==> config.mk <==
export PLATFORM = asap7
export DESIGN_NAME = bmp_load_sequencer_flat
export DESIGN_NICKNAME = d
export VERILOG_FILES = /design/src/rtl/bmp_load_sequencer_if.sv /design/src/rtl/bmp_load_sequencer.sv /design/src/flat_wrapper.sv
export SDC_FILE = /design/constraint.sdc
export NUM_CORES = 1
export LEC_CHECK = 0
export ABC_AREA = 1
export BUFFER_PORTS_ARGS = -buffer_cell BUFx3_ASAP7_75t_R
export CELL_PAD_IN_SITES_DETAIL_PLACEMENT = 1
export CELL_PAD_IN_SITES_GLOBAL_PLACEMENT = 1
export CORE_ASPECT_RATIO = 0.9
export CORE_MARGIN = 1
export CORE_UTILIZATION = 49
export CORNER = TC
export CTS_BUF_LIST = BUFx8_ASAP7_75t_R
export CTS_CLUSTER_SIZE = 16
export DETAILED_ROUTE_END_ITERATION = 8
export PLACE_DENSITY = 0.82
export SETUP_SLACK_MARGIN = 5.0
export SYNTH_ARGS = -nofsm -noshare
export SYNTH_HDL_FRONTEND = slang
export SYNTH_SLANG_ARGS = --single-unit
==> constraint.sdc <==
# times in ps, capacitances in fF
create_clock -name clk -period 400 [get_ports clk]
set_input_delay 0 -clock clk [delete_from_list [all_inputs] [get_ports clk]]
set_output_delay 0 -clock clk [all_outputs]
set_load 1 [all_outputs]
==> src/rtl/bmp_load_sequencer_if.sv <==
// bmp_load_sequencer_if: UART receive byte stream and SRAM port-1 write bus
interface bmp_load_sequencer_if;
  logic        rs_rx_valid;
  logic [7:0]  rs_rx_data;
  logic        s1_WE;
  logic [17:0] s1_Addr;
  logic [31:0] s1_WD;
  modport master (input rs_rx_valid, rs_rx_data, output s1_WE, s1_Addr, s1_WD);
  modport slave (output rs_rx_valid, rs_rx_data, input s1_WE, s1_Addr, s1_WD);
endinterface

==> src/rtl/bmp_load_sequencer.sv <==
// bmp_load_sequencer: checks a 32-bpp BMP header from UART, packs pixel pairs to RGB565 words, writes them to SRAM
module bmp_load_sequencer #(
  parameter int          WIDTH   = 640,
  parameter int          HEIGHT  = 480,
  parameter logic [23:0] TIMEOUT = 24'd1000000
) (
  input  logic        clk,
  input  logic        reset_n,
  input  logic        load_kick,
  output logic        load_done,
  output logic        busy,
  output logic [1:0]  err,
  output logic [17:0] last_addr,
  bmp_load_sequencer_if.master io
);
  localparam int WORDS = WIDTH * HEIGHT / 2;
  typedef enum logic [2:0] {IDLE, HDR, PIX, WR0, WR1, DONE, ERR} state_t;
  state_t      state;
  logic [1:0]  kick_sync;
  logic [5:0]  hdr_cnt;
  logic [2:0]  byte_idx;
  logic [23:0] tcnt, tcnt_next;
  logic [4:0]  b0, r0, b1, r1;
  logic [5:0]  g0, g1;
  logic [7:0]  d;
  logic        strobe, hdr_bad, tout;
  logic [31:0] packed_word;
  always_comb begin
    d           = io.rs_rx_data;
    strobe      = io.rs_rx_valid;
    hdr_bad     = (hdr_cnt == 6'd0  && d != 8'h42) || (hdr_cnt == 6'd1  && d != 8'h4d) ||
                  (hdr_cnt == 6'd10 && d != 8'h36) || (hdr_cnt == 6'd28 && d != 8'h20);
    tout        = !strobe && tcnt == TIMEOUT - 24'd1;
    tcnt_next   = strobe ? 24'd0 : tout ? tcnt : tcnt + 24'd1;
    packed_word = {g1[2:0], r1, b1, g1[5:3], g0[2:0], r0, b0, g0[5:3]};
  end
  always_ff @(posedge clk or negedge reset_n)
    if (!reset_n) begin
      state      <= IDLE;
      kick_sync  <= '0;
      hdr_cnt    <= '0;
      byte_idx   <= '0;
      tcnt       <= '0;
      {b0, g0, r0, b1, g1, r1} <= '0;
      load_done  <= 1'b0;
      busy       <= 1'b0;
      err        <= '0;
      last_addr  <= '1;
      io.s1_WE   <= 1'b1;
      io.s1_Addr <= '0;
      io.s1_WD   <= '0;
    end else begin
      kick_sync <= {kick_sync[0], load_kick};
      // assembly register keeps filling during the write cycles
      if (strobe && (state == PIX || state == WR0 || state == WR1)) begin
        byte_idx <= byte_idx + 3'd1;
        case (byte_idx)
          3'd0: b0 <= d[7:3];
          3'd1: g0 <= d[7:2];
          3'd2: r0 <= d[7:3];
          3'd4: b1 <= d[7:3];
          3'd5: g1 <= d[7:2];
          3'd6: r1 <= d[7:3];
          default: ;
        endcase
      end
      case (state)
        IDLE, DONE, ERR: if (kick_sync[1]) begin
          load_done  <= 1'b0;
          err        <= '0;
          io.s1_Addr <= '0;
          hdr_cnt    <= '0;
          byte_idx   <= '0;
          tcnt       <= '0;
          last_addr  <= '1;
          busy       <= 1'b1;
          state      <= HDR;
        end
        HDR: if (strobe) begin
          tcnt    <= '0;
          hdr_cnt <= hdr_cnt + 6'd1;
          if (hdr_bad) begin
            err[0] <= 1'b1;
            busy   <= 1'b0;
            state  <= ERR;
          end else if (hdr_cnt == 6'd53) state <= PIX;
        end else if (hdr_cnt != 6'd0) begin
          if (tout) begin
            err[1] <= 1'b1;
            busy   <= 1'b0;
            state  <= ERR;
          end else tcnt <= tcnt_next;
        end
        PIX: if (strobe) begin
          tcnt <= '0;
          if (byte_idx == 3'd7) begin
            io.s1_WD <= packed_word;
            io.s1_WE <= 1'b0;
            state    <= WR0;
          end
        end else if (tout) begin
          err[1] <= 1'b1;
          busy   <= 1'b0;
          state  <= ERR;
        end else tcnt <= tcnt_next;
        WR0: begin
          tcnt      <= tcnt_next;
          io.s1_WE  <= 1'b1;
          last_addr <= io.s1_Addr;
          state     <= WR1;
        end
        WR1: begin
          tcnt <= tcnt_next;
          if (io.s1_Addr == 18'(WORDS - 1)) begin
            load_done <= 1'b1;
            busy      <= 1'b0;
            state     <= DONE;
          end else begin
            io.s1_Addr <= io.s1_Addr + 18'd1;
            state      <= PIX;
          end
        end
        default: state <= IDLE;
      endcase
    end
endmodule
==> src/flat_wrapper.sv <==
// flat-port wrapper written by rule: the top's interface ports become plain ports
module bmp_load_sequencer_flat 
#(
  parameter int          WIDTH   = 640,
  parameter int          HEIGHT  = 480,
  parameter logic [23:0] TIMEOUT = 24'd1000000
)
  (clk, reset_n, load_kick, load_done, busy, err, last_addr, io_rs_rx_valid, io_rs_rx_data, io_s1_WE, io_s1_Addr, io_s1_WD);
  bmp_load_sequencer_if io_i ();
  input  logic clk;
  input  logic reset_n;
  input  logic load_kick;
  output logic load_done;
  output logic busy;
  output logic [1:0] err;
  output logic [17:0] last_addr;
  input wire logic [$bits(io_i.rs_rx_valid)-1:0] io_rs_rx_valid;
  input wire logic [$bits(io_i.rs_rx_data)-1:0] io_rs_rx_data;
  output wire logic [$bits(io_i.s1_WE)-1:0] io_s1_WE;
  output wire logic [$bits(io_i.s1_Addr)-1:0] io_s1_Addr;
  output wire logic [$bits(io_i.s1_WD)-1:0] io_s1_WD;
  assign io_i.rs_rx_valid = io_rs_rx_valid;
  assign io_i.rs_rx_data = io_rs_rx_data;
  assign io_s1_WE = io_i.s1_WE;
  assign io_s1_Addr = io_i.s1_Addr;
  assign io_s1_WD = io_i.s1_WD;
  bmp_load_sequencer #(.WIDTH(WIDTH), .HEIGHT(HEIGHT), .TIMEOUT(TIMEOUT)) u_core (.clk(clk), .reset_n(reset_n), .load_kick(load_kick), .load_done(load_done), .busy(busy), .err(err), .last_addr(last_addr), .io(io_i));
endmodule
==> out/qor.yml, run 1 <==
first_iter_violations: 214
dieArea_um2: 315
arrival_ps: 403
cts_resized: 0
placed_cell_area_um2: 137
m3_length_mm: 1.21
syn2layout_area_growth_pct: 18.0
routabilityCongestion: 0.548
drive_above_1_share_pct: 20.9
dp_hpwl_mm: 1.78
ant_nets: 0
root_buffer: "BUFx8"
netlist_top_cells_area: "DFFASRHQNx1 45%, NOR2x1 12%, NAND2x1 6.3%, AO21x1 5.8%, INVx1 5.6%"
route.m4.wl_um: 181
fin_crit_sh_pct: 89.2
crit_family: "simple AND/OR/NAND/NOR gates"
grt_use_total_pct: 9.81
synth_cells: 910
synth_area_per_cell_um2: 0.134
hold_buffers: 16
required_ps: 446
ys_types: 38
routed_wl_mm: 2.44
fin_area_um2: 144
outcome: "completed"
reg2reg_depth: 7
vias: 8257
yosysTopAreaCellShare_pct: 44.6
numPortBuffers: 84
clk_latency_ps: 65
async_flop_share_pct: 100
r2r_end: "u_core.b1[0]"
n_fill_cell: 1843
leakagePower_nw: 108
synth_commonest_cells: "172 x NOR2x1, 157 x INVx1, 143 x DFFASRHQNx1"
fp.dieW_um: 18.6
start_util_pct: 49.4
wl_m2_um: 992
p_total_mw: 1.66
cap_violations: 0
h-tree-depth: 4
clock_path_buffers: 2
rrSetupSlack_ps: 43
grt-ovfl-total: 0
tightest_slew_ps: 222
rsz0062_at_grt: "no"
path_cells: "AND3x4 -> INVx3 -> AOI21x1 -> NAND2x2 -> OR3x1 -> NOR2x1 -> AO21x1"
dp.cells: 1229
crit_path_end_kind: "flop"
start_kind: "flop"
pre_cts_slack_ps: 46.8
synthFlopType: "DFFASRHQNx1"
drc: 0
multi_input_area_um2: 57.0
ios: 85
critPathMaxFanout: 20
slew_violations: 0
first_pass_iters: 4
fin_cells: 1277
crit_path_top_delay_cell: "DFFASRHQNx1"
yosysSeqAreaShare_pct: 44.6
slew_headroom_pct: 30.6
critPathBufInv: 1
hp-class: "in -> async"
cts_sinks: 143
layout_setup_ws_ps: 43.2
via_per_inst: 6.47
setup_tns_ps: 0
yosysTopAreaCell: "DFFASRHQNx1"
yosys_warnings: 1
cpPeakStageDelay_ps: 87
clock_skew_ps: 4.94
postCtsSetupRepairBufs: 0
chipHeight_um: 16.9
seqCellArea_um2: 54.2
startpoint: "u_core.state[0]"
grt_pass1_vias: 8009
core_um2: 246
wire_per_inst_um: 1.91
grt_pass1_wl_mm: 4.01
cts_tree: "done"
fmax_mhz: 2800
clkTransAtPathRegs_ps: 18
yosysMostFrequentCell: "NOR2x1"
cts_made_buffers: 17
fp-row-count: 55
nets: 1166
critical_path_class: "reg -> reg"
power.density_mw_per_mm2: 11600
grt_max_degree: 51
ys_seq_elements: 143
timing.rr.start: "u_core.state[0]"
ir_drop_mv: 5.96
n_antenna_cell: 0
syn_area_um2: 122
setup-violations-final: 0
period_needed_ps: 357
final_hold_viol_count: 0
[flip-flops by register name (all words and copies together) (netlist names), 6 cells and up]
register,count
u_core.io.s1_WD,32
u_core.tcnt,24
u_core.io.s1_Addr,18
u_core.last_addr,18
u_core.g0,6
u_core.g1,6
u_core.hdr_cnt,6
[logic make-up (layout without fill, tap and decap cells)]
family | Yosys count | count (layout) | synth area share, %
and+or+nand+nor | 354 | 354 | 27.6
xor gates and xnor gates | 14 | 14 | 1.86
buffers and inverters | 199 | 314 | 8.52
DFF | 143 | 143 | 44.6
other | 1 | 143 | 0.0360
AOI/OAI and AO/OA | 199 | 199 | 17.5
[routing by layer]
layer	vias up	GRT usage [%]	part of all wire [%]
M3	346	19.9	50
M5	0	2.09	2.2
M4	61	2.20	7.4
M7	-	0	0
M6	0	0	0
M1	3183	-	-
M2	4667	23.9	41
[worst max-delay path by stage]
stage / end / slack (ps) / cells past startpoint
6_report: u_core.b1[0] / 43 / 7
5_1_grt: u_core.r1[2] / 29 / 7
4_1_cts: u_core.r0[0] / 44 / 7
3_5_place_dp: u_core.r1[2] / 47 / 7
3_3_place_gp: u_core.r1[1] / 55 / 7
2_1_floorplan: u_core.g0[2] / 90 / 9
[cells in the final DEF (no fill, tap or decap), drive strengths merged]
master     Yosys  final
INV          169    180
NOR2         178    178
DFFASRHQN    143    143
TIEHI          1    143
BUF           30    130
NAND2         94     94
AO21          91     91
OAI21         43     43
AND2          30     30
AOI22         19     19
AOI21         14     14
OA21          14     14
AND3          14     14
XOR2          14     14
NAND3         12     12
AO22          12     12
OR3            9      9
AND4           7      7
NOR3           6      6
CKINVDC        0      4
AO32           3      3
OA211          2      2
OR2            2      2
OR4            1      1
OR5            1      1
OAI22          1      1
[worst min-delay path: stages]
cell	delay, ps
BUFx2	13
BUFx2	16
BUFx2	15
BUFx4	40
[power by group]
group	internal [mW]	switching, mW
logic	0.290	0.436
registers	0.495	0.0759
clock network	0.167	0.194
[metrics by stage]
stage,utilization [%],hold WS [ps]
after floorplan,-,-26.7
after global placement,55.7,4.02
after detailed placement,55.7,4.07
after CTS,58.3,0.353
after global routing,58.3,0.260
final,58.3,2.25
[area by class of cell]
cell class,instances,share of cell area [%]
sequential,143,37.8
inverter,169,5.31
tap,110,2.23
clock buffer,17,2.07
clock inverter,15,1.67
multi-input combinational,567,39.7
tie,143,4.36
timing repair buffer,113,6.86
No activity file was read; power rests on OpenSTA's default activity.
==> run 2: changes to the inputs <==
--- a/config.mk
+++ b/config.mk
@@ -11,12 +11,11 @@
 export CELL_PAD_IN_SITES_GLOBAL_PLACEMENT = 1
 export CORE_ASPECT_RATIO = 0.9
 export CORE_MARGIN = 1
-export CORE_UTILIZATION = 49
+export CORE_UTILIZATION = 48
 export CORNER = TC
-export CTS_BUF_LIST = BUFx8_ASAP7_75t_R
 export CTS_CLUSTER_SIZE = 16
 export DETAILED_ROUTE_END_ITERATION = 8
-export PLACE_DENSITY = 0.82
+export PLACE_DENSITY = 0.81
 export SETUP_SLACK_MARGIN = 5.0
 export SYNTH_ARGS = -nofsm -noshare
 export SYNTH_HDL_FRONTEND = slang
==> run 2 against run 1 <==
Effect of this change:
- fmax decreased by 1.6%
- combinational power about the same
- global-route usage about the same
==> out/qor.yml, run 2 (synthesized netlist as in run 1, its figures left out) <==
dieArea_um2: 321
grt_use_total_pct: 9.77
crit_path_end_kind: "flop"
cap_violations: 0
dp_hpwl_mm: 1.80
drive_above_1_share_pct: 22.1
reg.largest.list: "u_core.io.s1_WD: 32 flops, u_core.tcnt: 24 flops"
regMostFlops: "u_core.io.s1_WD"
slew_violations: 0
clock_skew_ps: 6.45
start_util_pct: 48.9
root_buffer: "BUFx4"
final_common_cell: "NOR2x1"
clk_latency_ps: 87
rsz0062_at_grt: "no"
grt_max_degree: 66
period_needed_ps: 363
final_cell_mix: "172 x NOR2x1, 157 x INVx1, 143 x DFFASRHQNx1, 143 x TIEHIx1, 96 x BUFx3"
power.density_mw_per_mm2: 11700
outcome: "completed"
chipHeight_um: 17.1
h-tree-depth: 4
hold_ws_ps: 2.99
cts_made_buffers: 17
grt-ovfl-total: 0
routed_wl_mm: 2.50
critPathMaxFanout: 65
pre_cts_slack_ps: 46.3
vias: 8377
n_antenna_cell: 0
start_kind: "flop"
tightest_slew_ps: 191
ios: 85
p_total_mw: 1.70
syn2layout_area_growth_pct: 19.4
largest_register_ff_count: 32
core_um2: 249
clkTransAtPathRegs_ps: 16
setup-violations-final: 0
via_per_inst: 6.48
arrival_ps: 428
layout_setup_ws_ps: 37.5
grt_pass1_vias: 8022
final_hold_viol_count: 0
fp.dieW_um: 18.8
cts_sinks: 143
routabilityCongestion: 0.548
hp-class: "in -> reg"
fp-row-count: 55
fmax_mhz: 2760
slew_headroom_pct: 40.3
wire_per_inst_um: 1.93
numPortBuffers: 84
first_pass_iters: 4
required_ps: 465
clock_path_buffers: 2
setup_tns_ps: 0
leakagePower_nw: 110
cts_tree: "done"
critical_path_class: "reg -> reg"
nets: 1182
drc: 0
first_iter_violations: 205
ir_drop_mv: 4.57
final_util_pct: 58.4
ant_nets: 0
grt_pass1_wl_mm: 4.05
fin_crit_sh_pct: 90.6
==> run 2: changes by cell type in the layout (fill, tap and decap cells not counted), sizes merged <==
| cell | delta |
|---|---|
| BUF | +17 |
| INV | -1 |
==> run 2: final timing paths <==
| path | start | end | slack (ps) | depth (start not counted) |
|---|---|---|---|---|
| hold reg to reg | u_core.kick_sync[0] | u_core.kick_sync[1] | 47 | 1 |
| setup reg to reg | u_core.state[1] | u_core.io.s1_WD[27] | 37 | 8 |
| max in group asynchronous | reset_n | u_core.tcnt[7] | 316 | 7 |
| setup / recovery | u_core.state[1] | u_core.io.s1_WD[27] | 37 | 8 |
| min in group asynchronous | reset_n | u_core.tcnt[15] | 5 | 6 |
| hold / removal | io_rs_rx_data[7] | u_core.g1[5] | 3 | 5 |
==> run 2: power by group <==
group          switching, mW  leakage, nW  total, mW  internal [mW]
sequential            0.0748         24.0      0.571          0.496
combinational          0.437         79.0      0.727          0.290
clock                  0.201         7.03      0.401          0.200
==> run 2: timing repair <==
| action | in CTS | in global routing |
|---|---|---|
| hold buffers | 30 | 0 |
| endpoints found under the hold margin | 111 | 0 |
| setup buffers | 0 | 0 |
==> run 2: worst max-delay path: stages, from the launching register on <==
cell and delay (ps):
DFFASRHQNx1 86, INVx3 27, NAND2x1 30, NOR2x1 21, NAND2x1 26, NOR2x1 17
BUFx6f 30, NOR2x1 28, AO21x1 22
==> run 2: routing by layer <==
layer	vias to the layer above	track usage (%)	wire [um]
M1	3216	-	-
M2	4681	24.5	1030
M3	417	19.0	1200
M4	63	2.68	221
M5	0	1.93	43
M6	0	0	0
M7	-	0	0
==> run 2: final cells by class <==
type / count / area, um^2
Fill cell: 1853 / 103
Multi-Input combinational cell: 567 / 57.0
Sequential cell: 143 / 54.2
Timing Repair Buffer: 129 / 11.1
Inverter: 169 / 7.63
Tie cell: 143 / 6.25
Clock buffer: 18 / 3.44
Tap cell: 110 / 3.21
Clock inverter: 14 / 2.36
==> run 2: through the flow <==
step / cells / cell area, um^2
global placement: 1231 / 137
CTS: 1293 / 145
floorplan: 1052 / 128
finish: 1293 / 145
global route: 1293 / 145
detailed placement: 1231 / 137
